## config.mk

```make
export PLATFORM = ihp-sg13g2
export DESIGN_NAME = audio_prefetch
export DESIGN_NICKNAME = d
export VERILOG_FILES = /design/src/rtl/audio_prefetch.sv
export SDC_FILE = /design/constraint.sdc
export NUM_CORES = 1
export LEC_CHECK = 0
export BUFFER_PORTS_ARGS = -buffer_cell sg13g2_buf_2
export CAP_MARGIN = 25
export CORE_MARGIN = 20
export CORE_UTILIZATION = 36
export CTS_BUF_LIST = sg13g2_buf_4 sg13g2_buf_8
export DETAILED_ROUTE_END_ITERATION = 12
export PLACE_DENSITY = 0.62
export SYNTH_ARGS = -nofsm -noshare
export SYNTH_HDL_FRONTEND = slang
export SYNTH_SLANG_ARGS = --single-unit
```

## constraint.sdc

```tcl
create_clock -name i_clk -period 1.2 [get_ports i_clk]
set_input_delay 0.12 -clock i_clk [delete_from_list [all_inputs] [get_ports i_clk]]
set_output_delay 0.12 -clock i_clk [all_outputs]
set_load 0.005 [all_outputs]
```

## src/rtl/audio_prefetch.sv

```systemverilog
// Purpose: prefetches PCM samples from sample memory into a FWFT FIFO feeding the serializer.
// Latency: memory data lands in the FIFO 2 cycles after the read is issued (renb -> data -> push).
// Backpressure: reads stall while FIFO count plus in-flight reads reaches DEPTH; i_ready pops the head.
// Build option: define AUDIO_PREFETCH_LOOP_EN to loop playback from LAST_ADDR back to address 0.
module audio_prefetch #(
  parameter int ADDR_W = 16,
  parameter int DATA_W = 16,
  parameter int DEPTH  = 8,
  parameter logic [ADDR_W-1:0] LAST_ADDR = 16'hFFFF
) (
  input  logic              i_clk,
  input  logic              i_rst_n,
  input  logic              i_start,
  input  logic              i_stop,
  output logic [ADDR_W-1:0] o_mem_addr,
  output logic              o_mem_renb,
  input  logic [DATA_W-1:0] i_mem_data,
  output logic [DATA_W-1:0] o_sample,
  output logic              o_valid,
  input  logic              i_ready,
  output logic              o_busy,
  output logic              o_done,
  output logic              o_underrun
);

  localparam int PW = $clog2(DEPTH);
  localparam int CW = PW + 1;

  typedef enum logic [1:0] {S_IDLE, S_RUN, S_DRAIN, S_DONE} state_t;

  state_t            state, state_nxt;
  logic [ADDR_W-1:0] addr;
  logic              in_flight;
  logic [DATA_W-1:0] fifo_mem [DEPTH];
  logic [PW-1:0]     wr_ptr, rd_ptr;
  logic [CW-1:0]     count;
  logic [CW-1:0]     occupancy;

  logic start_acc, abort, flush, push, pop, last_rd;

  // A start is only honoured from IDLE and loses to a simultaneous stop.
  assign start_acc = (state == S_IDLE) && i_start && !i_stop;
  assign abort     = o_busy && i_stop;
  assign flush     = start_acc || abort;
  // Read data returning after an abort is dropped rather than pushed.
  assign push      = in_flight && !abort;
  assign pop       = o_valid && i_ready;

  // Slots already promised to outstanding reads count against FIFO space.
  assign occupancy  = count + CW'(in_flight);
  assign o_mem_renb = (state == S_RUN) && (occupancy < CW'(DEPTH));
  assign last_rd    = o_mem_renb && (addr == LAST_ADDR);

  assign o_mem_addr = addr;
  assign o_valid    = (count != '0);
  assign o_sample   = fifo_mem[rd_ptr];
  assign o_busy     = (state == S_RUN) || (state == S_DRAIN);
  assign o_done     = (state == S_DONE);

  // State register.
  always_ff @(posedge i_clk or negedge i_rst_n) begin
    if (!i_rst_n) state <= S_IDLE;
    else          state <= state_nxt;
  end

  // Next-state logic; stop always overrides end-of-data handling.
  always_comb begin
    state_nxt = state;
    unique case (state)
      S_IDLE:  if (start_acc) state_nxt = S_RUN;
      S_RUN: begin
        if (i_stop) state_nxt = S_IDLE;
`ifdef AUDIO_PREFETCH_LOOP_EN
        else        state_nxt = S_RUN;
`else
        else if (last_rd) state_nxt = S_DRAIN;
`endif
      end
      S_DRAIN: begin
        if (i_stop) state_nxt = S_IDLE;
        else if ((count == '0) && !in_flight) state_nxt = S_DONE;
      end
      S_DONE:  state_nxt = S_IDLE;
      default: state_nxt = S_IDLE;
    endcase
  end

  // Read address: post-increment per read; at LAST_ADDR either wrap (loop) or hold.
  always_ff @(posedge i_clk or negedge i_rst_n) begin
    if (!i_rst_n) begin
      addr <= '0;
    end else if (start_acc) begin
      addr <= '0;
    end else if (o_mem_renb) begin
`ifdef AUDIO_PREFETCH_LOOP_EN
      addr <= last_rd ? '0 : addr + ADDR_W'(1);
`else
      addr <= last_rd ? addr : addr + ADDR_W'(1);
`endif
    end
  end

  // Tracks the single-cycle memory latency; cleared on abort to discard the return.
  always_ff @(posedge i_clk or negedge i_rst_n) begin
    if (!i_rst_n)   in_flight <= 1'b0;
    else if (abort) in_flight <= 1'b0;
    else            in_flight <= o_mem_renb;
  end

  // FIFO pointers and count; flush wins over push/pop.
  always_ff @(posedge i_clk or negedge i_rst_n) begin
    if (!i_rst_n) begin
      wr_ptr <= '0;
      rd_ptr <= '0;
      count  <= '0;
    end else if (flush) begin
      wr_ptr <= '0;
      rd_ptr <= '0;
      count  <= '0;
    end else begin
      if (push) wr_ptr <= wr_ptr + PW'(1);
      if (pop)  rd_ptr <= rd_ptr + PW'(1);
      unique case ({push, pop})
        2'b10:   count <= count + CW'(1);
        2'b01:   count <= count - CW'(1);
        default: count <= count;
      endcase
    end
  end

  // FIFO storage; cleared on reset so the head reads 0 until the first push.
  always_ff @(posedge i_clk or negedge i_rst_n) begin
    if (!i_rst_n) begin
      for (int i = 0; i < DEPTH; i++) fifo_mem[i] <= '0;
    end else if (push) begin
      fifo_mem[wr_ptr] <= i_mem_data;
    end
  end

  // Sticky starvation flag: serializer asked for data the FIFO did not have.
  always_ff @(posedge i_clk or negedge i_rst_n) begin
    if (!i_rst_n)                                      o_underrun <= 1'b0;
    else if (start_acc)                                o_underrun <= 1'b0;
    else if ((state == S_RUN) && i_ready && !o_valid)  o_underrun <= 1'b1;
  end

endmodule

```

==> out/results.ini, run 1 <==
[timing]
drv_fanout=1
final.setup_skew_ps=5.41
hold_viol=0
slew_viol_final=0
worst_pin_slew_ps=358
period_share=1.05
finalCriticalPeriod_ps=1260
slew_headroom=0.857
rsz0062_at_grt=yes
max_freq_mhz=797
finalSetupViolCount=15
fin_ws_ps=-55.4
whs_ps=63.0

[final_layout]
area_growth_syn_to_layout_pct=17.9
utilization=0.432
n_fill_cell=2120
fin_nets=731
instances_no_fill=710
layout_commonest_cell=dfrbpq_1
antenna_cells_inserted=0
regArea_sq_um=7750
drive_above_1_share=0.268
stdcell_area_sq_um=16300
final_cell_mix=dfrbpq_1 (154), mux2_1 (148), buf_2 (87)
multiInputGateArea_sq_um=5440

[yosys]
syn_inst=547
synth_area_sq_um=13800
synth.distinct_cells=29
yosys_warnings=1
syn_avg_cell_area_sq_um=25.3
syn-num-nets=568
ys_ff_latch=158
ys_seq_area_frac=0.560

[setup_path]
startpoint_type=flip-flop
cp_max_fo=5
worstReg2RegEnd=o_mem_addr[6]
crit_type=reg -> out
rr_startpoint=count[1]
arrival_ps=1140
required_ps=1080
reg2reg_slack_ps=20
cp-end-kind=primary output
crit_path_start=rd_ptr[2]
r2r_cells=7

[status]
status=finished, violations left
violations=fanout limit, setup timing

[drt]
drt_iter0_markers=159
drc=0
avgRoutedWirePerCell_microns=35.0
drt-total-wl_microns=24900
viasPerCell=6.76
drtAntennaViolNets=0
vias=4801
firstDrtPassIters=4

[floorplanning]
std_cell_rows=51
start_util=0.367
io_pins=58
die_h_microns=236
design.die.area_sq_um=55700
die_x_microns=236
nWellTaps=0
coreArea_sq_um=37700

[global_routing]
grt_start_max_net_pins=17
grt_pass1_wl_microns=38200
grt.total_usage=0.0599
antenna_found_initial=0
grt_pass1_vias=5322
grt-ovfl-total=0

[worst_hold_path]
hold_depth=3
min_path_type=in -> reg
min_to=o_underrun
min-delay-start=i_ready

[placement]
place_congestion=0.481
hpwl_microns=17600
place_inst=644
placed_area_sq_um=14600
pre_cts_ws_ps=-32.5
port_buffers=57

[cts]
clock_path_buffers=3
cts_sinks=158
htree_levels=5
clk-insertion-delay-late_ps=300
cts_made_buffers=49
clk_pin_slew_worst_paths_ps=30
cts_tree=done
cts-root-buf=buf_8
ctsHoldBuffers=0

[run]
cap_violations=0

[power_and_ir_drop]
leakagePower_nw=1460
vdd_ir_drop_max_v=0.0120
power_density_nw_per_um2=1040

what timing repair did:
action / in CTS / in global routing
setup buffers: 4 / 11
cloned: 0 / 0
gates resized for setup: 24 / 26
pin swaps: 4 / 9
setup endpoints to repair: 43 / 122
cell type report:
type	count	share of cell area
inverters	10	0.00334
multi-input cells	321	0.334
clock inverters	2	0.000668
clock buffers	49	0.0710
flip-flops and latches	158	0.476
repair buffers	170	0.116
synth_stat cells (all sizes together):
cell / instances / share of area
dfrbpq: 158 / 0.56
mux2: 148 / 0.19
buf: 58 / 0.051
mux4: 32 / 0.088
nor2: 30 / 0.016
nand2: 17 / 0.0089
nand3: 13 / 0.0085
xnor2: 12 / 0.013
nor4: 11 / 0.0095
inv: 10 / 0.0039
a21oi: 9 / 0.0067
nor3: 7 / 0.0046
xor2: 7 / 0.0074
and4: 6 / 0.0063
nor2b: 6 / 0.0045
and2: 5 / 0.0033
nand4: 5 / 0.0039
o21ai: 4 / 0.0026
a22oi: 3 / 0.0024
nand2b: 3 / 0.0020
a21o: 2 / 0.0018
and3: 1 / 0.00092
worst max-delay path by stage:
stage,end,slack (ps),depth (start not counted)
2_1_floorplan,o_mem_addr[4],80,6
3_3_place_gp,fifo_mem[26],20,6
3_5_place_dp,o_mem_addr[13],-30,7
4_1_cts,o_sample[6],-80,5
5_1_grt,o_sample[12],-130,5
6_report,o_sample[9],-60,5
kinds of logic after synthesis:
logic type,synth area share
AO/OA/AOI/OAI,0.0135
buffers and inverters,0.0553
AND/OR/NAND/NOR,0.0684
flip-flops,0.560
XOR/XNOR,0.0200
multiplexers,0.283
report_power, final:
part	switching [mW]	internal (mW)
Clock	1.58	2.99
Sequential	0.396	8.64
Combinational	1.21	2.06
stage by stage:
stage	setup TNS, ps	power, mW
2_1_floorplan	0	11.1
3_3_place_gp	0	12.2
3_5_place_dp	-117	12.3
4_1_cts	-1010	16.9
5_1_grt	-2550	17.5
6_report	-509	16.9
state kept, by name, summed over array words and instances, names as in the netlist:
register    flops
count           4
fifo_mem      128
in_flight       1
o_mem_addr     16
o_underrun      1
rd_ptr          3
state           2
wr_ptr          3
routing by layer:
layer | global-route usage | vias up | routed length (microns)
Metal1 | - | 2450 | -
Metal2 | 0.149 | 2302 | 13500
Metal3 | 0.0961 | 47 | 11100
Metal4 | 0.000158 | 2 | 253
Metal5 | 0 | - | 2
critical path, cell delays in order, from the launching register on:
cell and delay [ps]:
dfrbpq_2 200, buf_8 100, buf_8 90, mux4_1 220
mux2_1 140, buf_2 90
No activity file was read; power rests on OpenSTA's default activity.
==> run 2: changes to the inputs <==
--- a/config.mk
+++ b/config.mk
@@ -11,7 +11,8 @@
 export CORE_UTILIZATION = 36
 export CTS_BUF_LIST = sg13g2_buf_4 sg13g2_buf_8
 export DETAILED_ROUTE_END_ITERATION = 12
-export PLACE_DENSITY = 0.62
+export PLACE_DENSITY = 0.6
+export RECOVER_POWER = 50
 export SYNTH_ARGS = -nofsm -noshare
 export SYNTH_HDL_FRONTEND = slang
 export SYNTH_SLANG_ARGS = --single-unit
==> constraint.sdc (replaced) <==
create_clock -name i_clk -period 1.35 [get_ports i_clk]
set_input_delay 0.135 -clock i_clk [delete_from_list [all_inputs] [get_ports i_clk]]
set_output_delay 0.135 -clock i_clk [all_outputs]
set_load 0.005 [all_outputs]
==> run 2 against run 1 <==
Effect of this change:
- the run ends with fanout limit unresolved
- register-to-register slack better by 50 ps
- first-iteration DRC count grew 29%
- non-clock buffer count down 21
- largest cell class unchanged
- utilization down 1.7 points
- combinational power is 16% lower
- critical path depth shrank 1
- clock skew increased by 2.8 ps
- flip-flop and latch count unchanged
==> out/results.ini, run 2 (synthesis gave the netlist of run 1 again) <==
[power_and_ir_drop]
p_int_mw=12.1  ; -12%
vdd_ir_drop_max_v=0.0154  ; +28%
power_density_nw_per_um2=949  ; -8.4%
swShare=0.186  ; -0.00262
p_sw_mw=2.77  ; -13%
combPwrFrac=0.186  ; -0.008
seqPwrFrac=0.542  ; +0.007
clockPowerShare=0.272  ; about the same
leakagePower_nw=1480  ; +1.2%

[drt]
avgRoutedWirePerCell_microns=34.7  ; -0.99%
dr_wl_metal4_microns=156  ; -38%
drc=0  ; unchanged
metal3WireLength_microns=11100  ; +0.47%
vias=4676  ; -2.6%
firstDrtPassIters=4  ; unchanged
drt_iter0_markers=205  ; +29%
drt-total-wl_microns=23900  ; -3.9%
drt-metal2-wl_microns=12600  ; -6.9%
drtAntennaViolNets=0  ; unchanged
viasPerCell=6.79  ; +0.36%

[floorplanning]
design.die.area_sq_um=55700  ; unchanged
coreArea_sq_um=37700  ; unchanged
nWellTaps=0  ; unchanged
io_pins=58  ; unchanged
std_cell_rows=51  ; unchanged
die_h_microns=236  ; unchanged
die_x_microns=236  ; unchanged
start_util=0.367  ; unchanged

[global_routing]
grt-ovfl-total=0  ; unchanged
grt_pass1_wl_microns=36800  ; -3.7%
grt_start_max_net_pins=17  ; unchanged
antenna_found_initial=0  ; unchanged
grt.total_usage=0.0584  ; -0.00150
grt_pass1_vias=5179  ; -2.7%

[timing]
drv_fanout=1  ; unchanged
fin_ws_ps=47.9  ; +103 ps
whs_ps=70.5  ; +7.51 ps
finalCriticalPeriod_ps=1300
finalSetupViolCount=0  ; -15
rsz0062_at_grt=yes
hold_viol=0  ; unchanged
period_share=0.965
final.setup_skew_ps=8.24  ; +2.83 ps
worst_pin_slew_ps=396  ; +38.2 ps
max_freq_mhz=768
slew_headroom=0.842  ; -0.0152
slew_viol_final=0  ; unchanged

[final_layout]
final_cell_mix=dfrbpq_1 (155), mux2_1 (148), buf_1 (80)
layout_commonest_cell=dfrbpq_1
area_growth_syn_to_layout_pct=13.4
drive_above_1_share=0.187  ; -0.0804
regMostFlops=fifo_mem
antenna_cells_inserted=0  ; unchanged
utilization=0.416  ; -0.0165
largest_reg_flops=128  ; unchanged
fin_nets=710  ; -2.9%
instances_no_fill=689  ; -3.0%

[status]
violations=fanout limit
status=finished, violations left

[placement]
pre_cts_ws_ps=94.6  ; +127 ps
hpwl_microns=17400  ; -1.3%
port_buffers=57  ; unchanged
place_congestion=0.486  ; +1.0%
place_inst=631  ; -2.0%

[setup_path]
cp-end-kind=primary output
required_ps=1220  ; +140 ps
startpoint_type=flip-flop
reg2reg_slack_ps=70  ; +50 ps
cp_max_fo=8  ; +3
crit_type=reg -> out
arrival_ps=1170  ; +30 ps

[cts]
clock_path_buffers=3  ; unchanged
cts_made_buffers=49  ; unchanged
cts_tree=done
cts-root-buf=buf_8
clk-insertion-delay-late_ps=310  ; about the same
htree_levels=5  ; unchanged
clk_pin_slew_worst_paths_ps=30  ; about the same
cts_sinks=158  ; unchanged

[worst_hold_path]
min_path_type=in -> reg

[run]
cap_violations=0  ; unchanged

[run 2: cell types whose count changed in the layout (fill, tap and decap cells not counted), sizes merged]
cell and delta:
buf -21
[run 2: power groups by stage]
stage          registers (mW)  clock network (mW)  logic, mW
2_1_floorplan            7.94                   0       1.94
3_3_place_gp             8.07                   0       2.70
3_5_place_dp             8.11                   0       2.71
4_1_cts                  8.06                4.10       2.75
5_1_grt                  8.13                4.31       2.99
6_report                 8.05                4.05       2.76
[run 2: final timing paths]
| kind | cells after the start | start | endpoint |
|---|---|---|---|
| hold reg to reg | 2 | o_underrun | o_underrun |
| setup reg to reg | 7 | count[1] | o_mem_addr[11] |
| min in group asynchronous | 2 | i_rst_n | fifo_mem[5] |
| hold / removal | 2 | i_mem_data[2] | fifo_mem[98] |
| setup / recovery | 4 | rd_ptr[2] | o_sample[14] |
| max in group asynchronous | 4 | i_rst_n | fifo_mem[66] |
[run 2: area by class of cell]
cell class,instances,area [sq um]
multi-input cells,321,5330
repair buffers,149,1370
clock buffers,49,1160
flip-flops and latches,158,7750
inverters,10,54.4
clock inverters,2,10.9
fillers,2201,22000
[run 2: per-stage QoR]
stage	total power [mW]	setup TNS (ps)	area, sq um
finish	14.9	0	15700
global placement	10.8	0	14300
CTS	14.9	0	15500
global route	15.4	-64.1	15700
floorplan	9.88	0	13800
detailed placement	10.8	0	14300
[run 2: routing by layer]
| metal | GRT usage | part of all wire | vias to the layer above |
|---|---|---|---|
| Metal5 | 0 | 0 | - |
| Metal4 | 0 | 0.0065 | 0 |
| Metal3 | 0.0990 | 0.47 | 33 |
| Metal2 | 0.138 | 0.53 | 2233 |
| Metal1 | - | - | 2410 |
[run 2: critical path, stage by stage, from the launching register on]
cell      delay (ps)
dfrbpq_2         200
buf_4            170
mux4_1           260
mux2_1           140
buf_2             90
[run 2: what timing repair did]
item / 4_1_cts / 5_1_grt
gates resized for setup: 8 / 14
pin swaps: 0 / 3
setup buffers: 0 / 7
hold buffers: 0 / 0
gates cloned: 0 / 0
endpoints found under the setup margin: 15 / 22
==> run 3: changes to the inputs <==
==> constraint.sdc (replaced) <==
create_clock -name i_clk -period 1.35 [get_ports i_clk]
set_input_delay 0.0675 -clock i_clk [delete_from_list [all_inputs] [get_ports i_clk]]
set_output_delay 0.0675 -clock i_clk [all_outputs]
set_load 0.005 [all_outputs]
==> run 3 against run 2 <==
Effect of this change:
- highest routed layer unchanged
- largest cell class unchanged
- the run still ends with fanout limit unresolved
- critical path type is now reg -> reg
- first-iteration DRC count is 6.3% lower
- clock skew is 4.3 ps higher
- global-route usage is 0.056 points higher
- maximum frequency is 2.2% higher
==> out/results.ini, run 3 (synthesis gave the netlist of run 1 again) <==
[global_routing]
grt_pass1_wl_microns=37600  ; +2.0%
grt_start_max_net_pins=17  ; unchanged
grt_pass1_vias=5217  ; +0.73%
grt.total_usage=0.0589  ; +0.000557
antenna_found_initial=0  ; unchanged
grt-ovfl-total=0  ; unchanged

[setup_path]
arrival_ps=1450  ; +280 ps
worstReg2RegEnd=o_mem_addr[7]
r2r_cells=6  ; -1
crit_path_start=count[1]
endpoint=o_mem_addr[7]
startpoint_type=flip-flop
reg2reg_slack_ps=80  ; about the same
required_ps=1530  ; +310 ps
cp_max_fo=8  ; unchanged
crit_type=reg -> reg
cp-end-kind=flip-flop
rr_startpoint=count[1]

[placement]
place_inst=631  ; unchanged
hpwl_microns=17400  ; +0.20%
place_congestion=0.483  ; -0.45%
port_buffers=57  ; unchanged

[worst_hold_path]
min_path_type=in -> reg

[timing]
tns_ps=0  ; unchanged
final.setup_skew_ps=12.6  ; +4.33 ps
finalSetupViolCount=0  ; unchanged
slew_headroom=0.844  ; +0.00187
max_freq_mhz=785  ; +2.2%
rsz0062_at_grt=yes
slew_viol_final=0  ; unchanged
finalCriticalPeriod_ps=1270  ; -28.3 ps
worst_pin_slew_ps=391  ; -4.70 ps
hold_viol=0  ; unchanged
period_share=0.944  ; -0.0210
drv_fanout=1  ; unchanged

[floorplanning]
std_cell_rows=51  ; unchanged
nWellTaps=0  ; unchanged
io_pins=58  ; unchanged
die_h_microns=236  ; unchanged
die_x_microns=236  ; unchanged
coreArea_sq_um=37700  ; unchanged
design.die.area_sq_um=55700  ; unchanged
start_util=0.367  ; unchanged

[cts]
cts_sinks=158  ; unchanged
cts-root-buf=buf_8
clk-insertion-delay-late_ps=310  ; about the same
cts_made_buffers=49  ; unchanged
clk_pin_slew_worst_paths_ps=30  ; about the same
clock_path_buffers=3  ; unchanged
cts_tree=done
htree_levels=5  ; unchanged

[power_and_ir_drop]
power_density_nw_per_um2=943  ; -0.65%
vdd_ir_drop_max_v=0.0116  ; -24%
fin_total_pwr_mw=14.9  ; +0.26%
leakagePower_nw=1480  ; -0.27%

[status]
status=finished, violations left
violations=fanout limit

[final_layout]
final_cell_mix=dfrbpq_1 (156), mux2_1 (148), buf_1 (82)
drive_above_1_share=0.175  ; -0.0124
fin_nets=719  ; +1.3%
area_growth_syn_to_layout_pct=14.4
layout_commonest_cell=dfrbpq_1
largest_reg_flops=128  ; unchanged
regMostFlops=fifo_mem
instances_no_fill=698  ; +1.3%
antenna_cells_inserted=0  ; unchanged

[drt]
drt-metal2-wl_microns=12800  ; +1.8%
firstDrtPassIters=4  ; unchanged
drt_iter0_markers=192  ; -6.3%
drt-total-wl_microns=24000  ; +0.39%
viasPerCell=6.76  ; -0.44%
drc=0  ; unchanged
avgRoutedWirePerCell_microns=34.4  ; -0.91%
drtAntennaViolNets=0  ; unchanged
vias=4716  ; +0.86%
metal3WireLength_microns=11100  ; -0.70%
dr_wl_metal4_microns=106  ; -32%

[run]
cap_violations=0  ; unchanged

==> run 3: power breakdown <==
part	internal [mW]	switching (mW)
Clock	2.66	1.42
Sequential	7.68	0.395
Combinational	1.76	0.998
Total	12.1	2.81
==> run 3: routing by layer <==
layer / up-vias / share of wire / GRT usage
Metal2: 2271 / 0.53 / 0.141
Metal5: - / 0 / 0
Metal4: 0 / 0.0044 / 0
Metal1: 2418 / - / -
Metal3: 27 / 0.46 / 0.0989
==> run 3: worst min path at each step <==
| stage | start | to | slack (ps) | cells past startpoint |
|---|---|---|---|---|
| 4_1_cts | i_mem_data[0] | fifo_mem[32] | 0.3 | 2 |
| 3_5_place_dp | o_underrun | o_underrun | 310 | 2 |
| 6_report | i_mem_data[10] | fifo_mem[58] | 20 | 2 |
| 3_3_place_gp | o_underrun | o_underrun | 300 | 2 |
| 2_1_floorplan | i_rst_n | count[0] | 160 | 0 |
| 5_1_grt | i_mem_data[10] | fifo_mem[58] | 2 | 2 |
==> run 3: worst max-delay path, cell delays in order (launching register included) <==
cell and delay, ps:
dfrbpq_1 240, nand4_1 150, xnor2_1 210, buf_2 170
nor4_1 210, xnor2_1 130, nor2_1 50
==> run 3: what timing repair did <==
action / CTS / global route
hold endpoints to repair: 17 / 33
cloned: 0 / 0
pin swaps: 0 / 1
resized for setup: 1 / 14
setup endpoints to repair: 14 / 19
setup buffers: 0 / 3
hold buffers: 7 / 6
==> run 3: final cells by class <==
cell class                      instances  area (sq um)
Sequential cell                       158          7740
Clock inverter                          2          10.9
Fill cell                            2182         21900
Timing Repair Buffer                  158          1510
Inverter                               10          54.4
Multi-Input combinational cell        321          5330
Clock buffer                           49          1160
==> run 3: stage by stage <==
step	setup WS, ps	hold WS, ps	utilization	area (sq um)
global placement	105	302	0.381	14400
global route	-18.5	1.87	0.420	15800
detailed placement	87.1	307	0.381	14400
finish	76.2	18.3	0.420	15800
CTS	-58.1	0.263	0.415	15600
floorplan	231	165	-	13800
